[config.mk]
export PLATFORM = ihp-sg13g2
export DESIGN_NAME = writeback_queue
export DESIGN_NICKNAME = d
export VERILOG_FILES = /design/src/rtl/writeback_queue.sv
export SDC_FILE = /design/constraint.sdc
export NUM_CORES = 1
export LEC_CHECK = 0
export ABC_CLOCK_PERIOD_IN_PS = 4400
export BUFFER_PORTS_ARGS = -buffer_cell sg13g2_buf_2
export CORE_MARGIN = 20
export CORE_UTILIZATION = 29
export CTS_CLUSTER_SIZE = 8
export DETAILED_ROUTE_END_ITERATION = 7
export PLACE_DENSITY = 0.48
export SLEW_MARGIN = 20
export SYNTH_ARGS = -nofsm -noshare
export SYNTH_HDL_FRONTEND = slang
export SYNTH_SLANG_ARGS = --single-unit
[constraint.sdc]
create_clock -name clk -period 4.4 [get_ports clk]
set_input_delay 1.32 -clock clk [delete_from_list [all_inputs] [get_ports clk]]
set_output_delay 1.32 -clock clk [all_outputs]
set_load 0.02 [all_outputs]
[src/rtl/writeback_queue.sv]
// In-order result buffer that merges the ALU and load result streams into the
// register file's single write port, with two pending/bypass lookup ports.
module writeback_queue #(
    parameter int DEPTH = 4,
    parameter int AW    = 5,
    parameter int DW    = 32
) (
    input  logic                         clk,
    input  logic                         rst,
    input  logic                         alu_valid,
    input  logic [AW-1:0]                alu_rd,
    input  logic [DW-1:0]                alu_data,
    input  logic                         ld_valid,
    input  logic [AW-1:0]                ld_rd,
    input  logic [DW-1:0]                ld_data,
    output logic                         in_ready,
    input  logic                         wb_stall,
    output logic                         write_enable,
    output logic [AW-1:0]                write_address,
    output logic [DW-1:0]                data_in,
    input  logic [AW-1:0]                rs1_addr,
    input  logic [AW-1:0]                rs2_addr,
    output logic                         rs1_pending,
    output logic                         rs2_pending,
    output logic [DW-1:0]                rs1_fwd,
    output logic [DW-1:0]                rs2_fwd,
    output logic [$clog2(DEPTH+1)-1:0]   count
);
    localparam int PW = $clog2(DEPTH);
    localparam int CW = $clog2(DEPTH + 1);

    // Entry storage stays in flops: every entry is compared by the lookups each cycle.
    logic [AW-1:0] rd_mem   [DEPTH];
    logic [DW-1:0] data_mem [DEPTH];

    logic [PW-1:0] head_reg, head_next;
    logic [PW-1:0] tail_reg, tail_next;
    logic [CW-1:0] count_reg, count_next;

    logic          alu_enq, ld_enq, deq;
    logic [PW-1:0] ld_slot;
    logic [1:0]    enq_count;
    logic          not_empty;

    assign not_empty = (count_reg != '0);
    assign in_ready  = (count_reg <= CW'(DEPTH - 2));

    // Results offered while not ready are dropped; reset also blocks enqueue.
    assign alu_enq   = alu_valid && in_ready && !rst;
    assign ld_enq    = ld_valid  && in_ready && !rst;
    assign ld_slot   = tail_reg + PW'(alu_enq);
    assign enq_count = {1'b0, alu_enq} + {1'b0, ld_enq};
    assign deq       = not_empty && !wb_stall && !rst;

    assign head_next  = head_reg + PW'(deq);
    assign tail_next  = tail_reg + PW'(enq_count);
    assign count_next = count_reg + CW'(enq_count) - CW'(deq);

    always_ff @(posedge clk) begin
        if (rst) begin
            head_reg  <= '0;
            tail_reg  <= '0;
            count_reg <= '0;
        end else begin
            head_reg  <= head_next;
            tail_reg  <= tail_next;
            count_reg <= count_next;
        end
    end

    always_ff @(posedge clk) begin
        if (alu_enq) begin
            rd_mem[tail_reg]   <= alu_rd;
            data_mem[tail_reg] <= alu_data;
        end
        if (ld_enq) begin
            rd_mem[ld_slot]   <= ld_rd;
            data_mem[ld_slot] <= ld_data;
        end
    end

    assign write_enable  = deq;
    assign write_address = not_empty ? rd_mem[head_reg]   : '0;
    assign data_in       = not_empty ? data_mem[head_reg] : '0;
    assign count         = count_reg;

    // Scan oldest to youngest so the last hit is the youngest matching entry.
    for (genvar gi = 0; gi < 2; gi++) begin : g_lookup
        logic [AW-1:0] addr;
        logic          hit;
        logic [DW-1:0] val;

        assign addr = (gi == 0) ? rs1_addr : rs2_addr;

        always_comb begin
            hit = 1'b0;
            val = '0;
            for (int i = 0; i < DEPTH; i++) begin
                if ((CW'(i) < count_reg) && (rd_mem[head_reg + PW'(i)] == addr)) begin
                    hit = 1'b1;
                    val = data_mem[head_reg + PW'(i)];
                end
            end
        end
    end

    assign rs1_pending = g_lookup[0].hit;
    assign rs1_fwd     = g_lookup[0].val;
    assign rs2_pending = g_lookup[1].hit;
    assign rs2_fwd     = g_lookup[1].val;
endmodule

== Yosys cells after proc, flatten, opt, wreduce, memory -nomap -nowiden ==
Memories as Yosys holds them, arrays and structs flattened. A register that Yosys moved wholly into a read port is not among the register bits.
Cells that the tools add are included.

* Register bits: 7
* RAM bits: 148
* Bits of input ports: 89
* Output and inout port bits: 108
* Logic and storage cells: 68
* Memories: 2

{| class="wikitable"
|+ Memories
! name !! words !! width !! read ports !! clocked after Yosys merged registers in !! wr ports !! line !! source
|-
| data_mem || 4 || 32 || 4 || 1 || 2 || 34 || <nowiki>logic [DW-1:0] data_mem [DEPTH];</nowiki>
|-
| rd_mem || 4 || 5 || 4 || 1 || 2 || 33 || <nowiki>logic [AW-1:0] rd_mem [DEPTH];</nowiki>
|}

* Add/subtract/negate cells: 9
* $lt $le $gt $ge: 5
* Equality and inequality tests: 8
* Multiplexer cells: 24
* Reductions and logical operators: 17

{| class="wikitable"
|+ Operators by type and width
! kind !! number
|-
| $mux W32 || 9
|-
| $eq A5 B5 Y1 || 8
|-
| $logic_and A1 B1 Y1 || 14
|-
| $mux W1 || 12
|-
| $lt A1 B3 Y1 const A || 2
|-
| $lt A2 B3 Y1 const A || 2
|-
| $mux W5 || 1
|-
| $add A2 B1 Y2 || 2
|-
| $add A2 B2 Y2 const B || 2
|-
| $mux W2 || 2
|-
| $add A3 B2 Y3 || 1
|-
| $le A3 B2 Y1 const B || 1
|-
| $reduce_bool A3 Y1 || 1
|-
| $sub A3 B1 Y3 || 1
|-
| $add A1 B1 Y2 || 1
|-
| $add A2 B1 Y2 const B || 1
|-
| $add A2 B2 Y2 || 1
|-
| $logic_not A1 Y1 || 2
|}

== Logic depth before layout (Yosys ltp) ==
Gate-level depths: netlist of run 1.
An unclocked memory read counts as a cell.

* Depth after elaboration: 7
* Gate-level depth with buffers: 12
* Gate-level depth less buffers: 7

== Worst setup path after synthesis of run 1 ==
OpenSTA, ideal clock, no wires.

* Path type: input to output
* From: input port rs1_addr[0]
* To: output port rs1_fwd[10]
* Arrival: 2.394 ns
* Setup slack: 0.686 ns
* Cell stages on the path: 8
* Buffers on the path: 3
* Cells stage by stage: buf_1 xor2_1 nor4_2 nand2_1 buf_4 buf_8 mux2_1 a221oi_1

* Cells in the longest elaborated chain, start to end: 6

{| class="wikitable"
|+ Ends and longest elaborated chain
! element !! line !! source
|-
| start, declared || 21 || <nowiki>input logic [AW-1:0] rs1_addr,</nowiki>
|-
| $eq A5 B5 Y1 || 99 || <nowiki>if ((CW'(i) < count_reg) && (rd_mem[head_reg + PW'(i)] == addr)) begin</nowiki>
|-
| $logic_and A1 B1 Y1 || 99 ||
|-
| $mux W32 (3 in series) || 99 ||
|-
| $mux W32 (*) || 99 ||
|-
| end, declared || 25 || <nowiki>output logic [DW-1:0] rs1_fwd,</nowiki>
|}

Every way passes the cells marked *; elsewhere a longest branch is shown, timed or not.

== Final worst setup path of run 1 ==
* From: input port rs1_addr[4]
* To: output port rs1_fwd[17]

Same word-level chain as after synthesis.

==> results of run 1 <==
-- per-layer routing --
layer,wire length [um],vias to the layer above,track usage [%]
Metal1,-,7245,-
Metal5,14,-,0
Metal3,36350,379,14.74
Metal4,2993,4,0.4108
Metal2,39410,6786,20.64
-- timing repair --
| action | in CTS | in global routing |
|---|---|---|
| setup buffers | 0 | 3 |
| endpoints found under the setup margin | 0 | 4 |
| resized for setup | 0 | 0 |
-- worst min-delay path by stage --
stage	from	endpoint	cells past startpoint
2_1_floorplan	data_mem[3][0]	data_mem[3][0]	2
3_3_place_gp	data_mem[3][24]	data_mem[3][24]	2
4_1_cts	data_mem[3][22]	data_mem[3][22]	2
5_1_grt	data_mem[3][20]	data_mem[3][20]	2
6_report	data_mem[3][19]	data_mem[3][19]	2
3_5_place_dp	data_mem[3][22]	data_mem[3][22]	2
-- tightest hold or removal path, cell delays in order (launching register included) --
cell	delay, ns
dfrbpq_1	0.18
nand2_1	0.04
o21ai_1	0.04
-- synth_stat cells --
cell / instances
tiehi: 1
buf_8: 11
mux4_1: 20
mux2_1: 226
or2_1: 5
nand2b_1: 33
nand4_1: 6
a22oi_1: 78
nor2b_1: 39
nor3_1: 36
a21oi_1: 144
dfrbpq_1: 155
nand2_1: 289
o21ai_1: 104
buf_1: 58
buf_16: 7
and2_1: 48
nor3_2: 1
nor4_2: 3
nor4_1: 4
nor2_1: 178
nand3b_1: 3
and4_1: 32
buf_2: 110
a21o_1: 1
a221oi_1: 65
inv_1: 70
inv_2: 1
buf_4: 28
xnor2_1: 27
nand3_1: 38
or3_1: 3
xor2_1: 20
-- cell type report --
class | instances | area, um^2
fillers | 5881 | 57470
multi-input cells | 1403 | 15530
flip-flops and latches | 155 | 7593
inverters | 71 | 388.3
clock buffers | 49 | 2223
repair buffers | 443 | 3678
clock inverters | 5 | 27.22
tie cells | 155 | 1125
-- power by group --
part	total [mW]	switching, mW	internal (mW)
Combinational	2.87	1.66	1.21
Sequential	3.15	0.369	2.78
Clock	2.23	0.616	1.62
-- logic make-up after synthesis --
kind of cell    count (synthesis)
flops                         155
mux                           246
compound gates                392
simple gates                  718
xor+xnor                       47
other cells                     1
buf+inv                       285
==> results.json, run 1 <==
{
  "status": "finished, violations left",
  "violations": "max-fanout violations",
  "max_slew.worst_pin.slew_ns": 0.7223,
  "routedWlPerCell_um": 34.53,
  "detail_route.iter0.violations": 903,
  "drt-total-wl_um": 78770,
  "detail_route.drc_violations": 0,
  "power.density_nw_per_um2": 270.1,
  "placed_cell_area_um2": 28280,
  "synth-xor-area-share_pct": 2.633,
  "worstSetupEndpointType": "primary output",
  "well_tap_count": 0,
  "critical-path-top-delay-family": "simple AND/OR/NAND/NOR gates",
  "worstPathBufferInverterCount": 3,
  "worstPathArrival_ns": 2.89,
  "finalHoldWorstSlack_ns": 0.2948,
  "ys_seq_elements": 155,
  "r2r_setup_slack_ns": 1.94,
  "synth_cell_types": 33,
  "initial_core_util_pct": 29.44,
  "max_cap_violations": 0,
  "combinational_family_with_the_most_area_after_synthesis": "simple AND/OR/NAND/NOR gates",
  "synthesis.area_um2": 25920,
  "die-width_um": 338.9,
  "drt_first_pass_iters": 5,
  "ys_seq_area_share_pct": 29.30,
  "simple_gate_portion_of_the_synthesized_area_pct": 22.87,
  "clockRootBuffer": "buf_16",
  "timing_max_transition_violations_final": 0,
  "critPathMaxStageDelay_ns": 0.30,
  "crit_top_cell": "buf_2",
  "num_vias": 14414,
  "synth_area_leader_cell": "dfrbpq_1",
  "latest_clock_arrival_within_the_worst_skew_pair_ns": 0.30,
  "layout_common_cells": "nand2_1, mux2_1, buf_2",
  "synth_top_cell_area_share_pct": 29.30,
  "rsz0062_at_grt": "false",
  "cts.htree.levels": 5,
  "setup-violations-final": 0,
  "reg_to_reg_start": "count[2]",
  "coreArea_um2": 88030,
  "yosys-mux-area-fraction_pct": 18.76,
  "timing_hold_violations_final": 0,
  "static-leakage-power_nw": 3735,
  "finClkSkew_ns": 0.01471,
  "fin_tns_setup_ns": 0,
  "area.growth.synth_to_final_pct": 17.91,
  "count_of_clock_tree_sinks": 155,
  "worst_path_fanout_max": 8,
  "placed_cells_incl_taps": 2224,
  "clock_pin_slew_worst_setup_and_hold_paths_ns": 0.02,
  "die-area_um2": 114900,
  "maximum_number_of_pins_on_one_net_before_global_route_repair": 17,
  "synth.yosys.warnings": 1,
  "finish.utilization_pct": 34.72,
  "fanout_violations": 1,
  "synthesized_area_fraction_occupied_by_ao_oa_aoi_and_oai_cells_pct": 15.64,
  "synth.area.top_cells": "dfrbpq_1, mux2_1, nand2_1",
  "setup.worst_path.end": "rs1_fwd[17]",
  "globalRouteOverflowTotal": 0,
  "timing.final.crit_period_ns": 4.205,
  "number_of_flip_flops_in_the_largest_register": 128,
  "cts_inserted_buffers": 49,
  "post-route-worst-setup-slack_ns": 0.1949,
  "final_non_filler_cells": 2281,
  "min_path_type": "flop to flop",
  "io-pin-count": 197,
  "vias_per_cell": 6.319,
  "via_count_of_the_first_global_routing_pass": 14632,
  "post_synth.cell_area_avg_um2": 14.05,
  "cp_launch_type": "input pin",
  "globalplace.congestion": 0.5331,
  "timing.setup.critical_path_class": "input pin to primary output",
  "max_slew_margin_pct": 71.19,
  "vdd_ir_drop_max_uv": 4439,
  "placement.io_buffers": 196,
  "maximum_clock_rate_ghz": 0.2378,
  "final_area_um2": 30560,
  "post-place-ws_ns": 0.09002,
  "cts_hold_buffers": 0,
  "critical_path.cell_chain": "buf_2 -> xor2_1 -> nor4_2 -> nand2_1 -> and2_1 -> buf_1 -> a221oi_1 -> buf_2",
  "p_total_mw": 8.253,
  "postSynthCellCount": 1844,
  "n_antenna_cell": 0,
  "postRouteAntennaNets": 0,
  "floorplan.rows": 78,
  "fin_nets": 2367,
  "post_route_cells_drive_above_1_share_pct": 12.28,
  "critical_path_cell_count": 8,
  "final_common_cell": "nand2_1",
  "chipHeight_um": 338.9,
  "slowest_stage": "and2_1",
  "gr-usage-all-layers_pct": 8.798,
  "worst_reg2reg_endpoint": "data_mem[3][5]",
  "timing.critical_path.from": "rs1_addr[4]",
  "clock_path_buffers": 3,
  "post-route-period-util_pct": 95.57,
  "worst_ep_required_time_ns": 3.08,
  "tritoncts": "built",
  "grt_pass1_wl_um": 115000,
  "grt_antenna_before_repair": 0,
  "reg2regPathDepth": 10,
  "place_hpwl_um": 64210
}
No activity file was read; power rests on OpenSTA's default activity.
==> inputs of run 2 (changes only) <==
Settings changed: ABC_CLOCK_PERIOD_IN_PS 4400 to 5200, CAP_MARGIN set to 20, CORE_MARGIN 20 to not set.
Clock period 4.4 ns to 5.2 ns, I/O delays scaled along.
==> run 2 against run 1 <==
  * The run still ends with max-fanout violations unresolved
  * Highest routed layer unchanged
  * Clock power decreased by 15%
  * Setup slack gained 0.050 ns
  * Critical endpoint is now rs1_fwd[24]
  * Core utilization shrank 0.24 points
  * Sequential cell count is the same
  * Clock skew fell by 0.0095 ns
==> results.json, run 2 (synthesis gave the netlist of run 1 again) <==
{
  "initial_core_util_pct": 29.44,
  "finalHoldWorstSlack_ns": 0.2944,
  "worst_path_fanout_max": 8,
  "slowest_stage": "nand3_1",
  "clock_path_buffers": 3,
  "timing_hold_violations_final": 0,
  "number_of_flip_flops_in_the_largest_register": 128,
  "grt_pass1_wl_um": 111900,
  "floorplan.rows": 78,
  "setup-violations-final": 0,
  "place_hpwl_um": 62900,
  "wirelength_metal2_um": 38090,
  "maximum_number_of_pins_on_one_net_before_global_route_repair": 17,
  "fin_nets": 2343,
  "num_vias": 14177,
  "regArea_um2": 7593,
  "wl_metal4_um": 2609,
  "post_route_cells_drive_above_1_share_pct": 11.87,
  "drt-total-wl_um": 77180,
  "placement.io_buffers": 196,
  "cts_inserted_buffers": 49,
  "cts_hold_buffers": 0,
  "layout_common_cells": "nand2_1, mux2_1, buf_2",
  "drt_first_pass_iters": 5,
  "timing.setup.critical_path_class": "input pin to primary output",
  "timing.critical_path.from": "rs1_addr[0]",
  "count_of_instances_resized_after_the_clock_tree_is_built": 0,
  "n_antenna_cell": 0,
  "fanout_violations": 1,
  "p_total_mw": 6.958,
  "coreArea_um2": 88030,
  "chipHeight_um": 333.9,
  "min_path_type": "flop to flop",
  "reg_to_reg_start": "count[2]",
  "worstPathBufferInverterCount": 4,
  "status": "finished, violations left",
  "final_common_cell": "nand2_1",
  "tritoncts": "built",
  "via_count_of_the_first_global_routing_pass": 14465,
  "timing.final.crit_period_ns": 4.955,
  "globalplace.congestion": 0.5392,
  "maximum_clock_rate_ghz": 0.2018,
  "count_of_clock_tree_sinks": 155,
  "detail_route.drc_violations": 0,
  "globalRouteOverflowTotal": 0,
  "cts.htree.levels": 5,
  "max_cap_violations": 0,
  "die-area_um2": 111500,
  "static-leakage-power_nw": 3744,
  "dr.max_layer_used": "Metal5",
  "clockRootBuffer": "buf_16",
  "area.growth.synth_to_final_pct": 17.10,
  "io-pin-count": 197,
  "latest_clock_arrival_within_the_worst_skew_pair_ns": 0.30,
  "vias_per_cell": 6.281,
  "n_fill_cell": 5900,
  "grt_antenna_before_repair": 0,
  "fin_tns_setup_ns": 0,
  "routed_metal3_length_um": 35990,
  "violations": "max-fanout violations",
  "worst_hold_startpoint": "data_mem[3][0]",
  "clock_pin_slew_worst_setup_and_hold_paths_ns": 0.02,
  "die-width_um": 333.9,
  "crit_top_cell": "buf_2",
  "max_slew.worst_pin.slew_ns": 0.5986,
  "routedWlPerCell_um": 34.19,
  "multi_input_area_um2": 15530,
  "gr-usage-all-layers_pct": 8.835,
  "max_slew_margin_pct": 76.13,
  "vdd_ir_drop_max_uv": 15380,
  "finClkSkew_ns": 0.005191,
  "worst_ep_required_time_ns": 3.64,
  "well_tap_count": 0,
  "critical_path.cell_chain": "buf_2 -> xor2_1 -> nor4_1 -> nand3_1 -> and2_1 -> buf_1 -> buf_2 -> a221oi_1 -> buf_2",
  "worstPathArrival_ns": 3.40,
  "postRouteAntennaNets": 0,
  "detail_route.iter0.violations": 904,
  "critPathMaxStageDelay_ns": 0.33,
  "power.density_nw_per_um2": 229.3,
  "worstSetupEndpointType": "primary output",
  "post-route-period-util_pct": 95.30,
  "critical-path-top-delay-family": "simple AND/OR/NAND/NOR gates",
  "rsz0062_at_grt": "false",
  "cp_launch_type": "input pin",
  "timing_max_transition_violations_final": 0,
  "total_setup_buffers_inserted_after_cts": 0
}
==> run 2: changes by cell type in the layout (fill, tap and decap cells not counted) <==
cell   change
buf_2      -9
buf_4      -3
buf_1     -12
==> run 2: power breakdown <==
group          internal [mW]  switching (mW)
clock network           1.37           0.525
logic                   1.02            1.40
registers               2.35           0.294
total                   4.74            2.22
==> run 2: worst register-to-register path: cells and delay by family (launching register included) <==
| kind | cells | stage delay (ns) |
|---|---|---|
| AOI/OAI and AO/OA | 3 | 0.44 |
| buffers and inverters | 5 | 0.94 |
| DFF | 1 | 0.17 |
| and+or+nand+nor | 3 | 0.61 |
==> run 2: metrics by stage <==
stage,setup slack [ns],instance area [um^2],cells,util [%]
finish,0.2446,30350,2257,34.48
global route,0.1170,30350,2257,34.48
CTS,0.2296,30350,2257,34.48
detailed placement,0.2345,28100,2203,31.92
global placement,0.2356,28100,2203,31.92
floorplan,1.006,27030,1998,-
==> run 2: cell type report <==
class | count | area share [%]
Multi-Input combinational cell | 1403 | 51.16
Sequential cell | 155 | 25.02
Timing Repair Buffer | 419 | 11.42
Clock buffer | 49 | 7.324
Tie cell | 155 | 3.707
Inverter | 71 | 1.279
Clock inverter | 5 | 0.08968
==> run 2: layer usage <==
layer	GRT usage [%]	vias to the layer above
Metal5	0.1596	-
Metal4	0.1366	21
Metal3	15.13	375
Metal2	20.33	6595
Metal1	-	7186
==> run 2: worst paths after layout <==
kind	end	slack (ns)	cells after the start
setup / recovery	rs1_fwd[24]	0.24	9
hold / removal	data_mem[3][0]	0.29	2
setup reg to reg	data_mem[1][24]	2.92	11
hold reg to reg	data_mem[3][0]	0.29	2
==> inputs of run 3 (changes only) <==
Settings changed: BUFFER_PORTS_ARGS -buffer_cell sg13g2_buf_2 to -buffer_cell sg13g2_buf_1, REMOVE_ABC_BUFFERS set to 1, SKIP_CTS_REPAIR_TIMING set to 1.
==> run 3 against run 2 <==
  * The flow still finishes with violations (max-fanout violations)
  * Count of clock-buffer cells in the layout is the same
  * Core utilization shrank 0.40 points
  * Design area shrank 1.1%
  * Sequential power is essentially flat
  * Die area is the same
  * Clock power is essentially flat
  * Wire length grew 2.7%
  * Largest cell class unchanged
==> results.json, run 3 (synthesis gave the netlist of run 1 again) <==
{
  "status": "finished, violations left",
  "violations": "max-fanout violations",
  "place_hpwl_um": 63840,
  "timing.critical_path.from": "rs2_addr[3]",
  "worstPathArrival_ns": 3.39,
  "die-area_um2": 111500,
  "drt-total-wl_um": 79230,
  "cts_inserted_buffers": 49,
  "layout_common_cells": "buf_1, nand2_1, mux2_1",
  "number_of_flip_flops_in_the_largest_register": 128,
  "globalRouteOverflowTotal": 0,
  "num_vias": 14356,
  "grt_antenna_before_repair": 0,
  "timing_max_transition_violations_final": 0,
  "drt_first_pass_iters": 4,
  "n_antenna_cell": 0,
  "initial_core_util_pct": 29.44,
  "placed_cells_incl_taps": 2207,
  "timing.final.crit_period_ns": 4.945,
  "wl_metal4_um": 2887,
  "clock_pin_slew_worst_setup_and_hold_paths_ns": 0.02,
  "coreArea_um2": 88030,
  "die-width_um": 333.9,
  "max_slew_margin_pct": 71.77,
  "latest_clock_arrival_within_the_worst_skew_pair_ns": 0.30,
  "tritoncts": "built",
  "count_of_clock_tree_sinks": 155,
  "final_common_cell": "buf_1",
  "detail_route.iter0.violations": 922,
  "reg2regPathDepth": 11,
  "well_tap_count": 0,
  "finClkSkew_ns": 0.007994,
  "hold-path-endpoint": "data_mem[3][9]",
  "timing_hold_violations_final": 0,
  "n_fill_cell": 5911,
  "post-route-period-util_pct": 95.10,
  "clock_path_buffers": 3,
  "post_route_cells_drive_above_1_share_pct": 3.273,
  "routedWlPerCell_um": 35.04,
  "timing.setup.critical_path_class": "input pin to primary output",
  "worst_reg2reg_endpoint": "data_mem[2][16]",
  "via_count_of_the_first_global_routing_pass": 14764,
  "grt_pass1_wl_um": 116000,
  "rsz0062_at_grt": "false",
  "detail_route.drc_violations": 0,
  "power.density_nw_per_um2": 230.6,
  "finalHoldWorstSlack_ns": 0.2937,
  "globalplace.congestion": 0.5412,
  "worstSetupEndpointType": "primary output",
  "worst_ep_required_time_ns": 3.64,
  "fin_nets": 2347,
  "maximum_clock_rate_ghz": 0.2022,
  "max_cap_violations": 0,
  "max_slew.worst_pin.slew_ns": 0.7080,
  "chipHeight_um": 333.9,
  "placement.io_buffers": 196,
  "depth_of_the_worst_hold_timing_path": 2,
  "min_path_type": "flop to flop",
  "setup-violations-final": 0,
  "static-leakage-power_nw": 3753,
  "cts.htree.levels": 5,
  "finish.utilization_pct": 34.08,
  "area.growth.synth_to_final_pct": 15.75,
  "vias_per_cell": 6.349,
  "wirelength_metal2_um": 38440,
  "fanout_violations": 1,
  "gr-usage-all-layers_pct": 9.178,
  "floorplan.rows": 78,
  "postRouteAntennaNets": 0,
  "maximum_number_of_pins_on_one_net_before_global_route_repair": 17,
  "vdd_ir_drop_max_uv": 3797,
  "cp_launch_type": "input pin",
  "dr.max_layer_used": "Metal5",
  "r2r_setup_slack_ns": 2.52,
  "io-pin-count": 197,
  "reg_to_reg_start": "count[2]",
  "final_non_filler_cells": 2261,
  "clockRootBuffer": "buf_16",
  "worst_hold_startpoint": "data_mem[3][9]",
  "routed_metal3_length_um": 37480,
  "worst_path_fanout_max": 8
}
-- run 3: cell type report --
cell class              instances  area [um^2]  share of cell area (%)
flip-flops and latches        155         7593                   25.31
repair buffers                423         3117                   10.39
inverters                      71        388.3                   1.294
clock inverters                 5        27.22                 0.09072
tie cells                     155         1125                   3.750
clock buffers                  49         2223                   7.409
multi-input cells            1403        15530                   51.75
-- run 3: per-layer routing --
layer | up-vias | GRT usage, %
Metal5 | - | 0.1658
Metal4 | 16 | 0.2238
Metal3 | 463 | 15.73
Metal2 | 6690 | 21.02
Metal1 | 7187 | -
-- run 3: per-stage QoR --
stage	instance area (um^2)	setup WS, ns	total power, mW	setup TNS [ns]
after global routing	30000	0.1151	7.297	0
after detailed placement	27750	0.2462	5.008	0
after CTS	30000	0.2364	6.925	0
after floorplan	24630	-1.734	4.253	-108.09
after global placement	27750	0.2101	4.980	0
final	30000	0.2546	6.918	0
-- run 3: how the worst max path moves through the flow --
stage          cells past startpoint          end
2_1_floorplan                      6  rs1_fwd[30]
3_3_place_gp                       8  rs1_fwd[24]
3_5_place_dp                       9   rs2_fwd[0]
4_1_cts                            8  rs1_fwd[24]
5_1_grt                            9   rs2_fwd[8]
6_report                           9   rs2_fwd[3]
-- run 3: critical path, cell delays in order --
cell,delay (ns)
buf_1,0.11
xor2_1,0.15
nor4_2,0.38
buf_2,0.25
buf_1,0.23
buf_1,0.25
a221oi_1,0.13
o21ai_1,0.16
buf_1,0.16
-- run 3: power breakdown --
part / switching, mW / internal [mW]
sequential: 0.298 / 2.35
combinational: 1.40 / 0.968
clock: 0.523 / 1.37
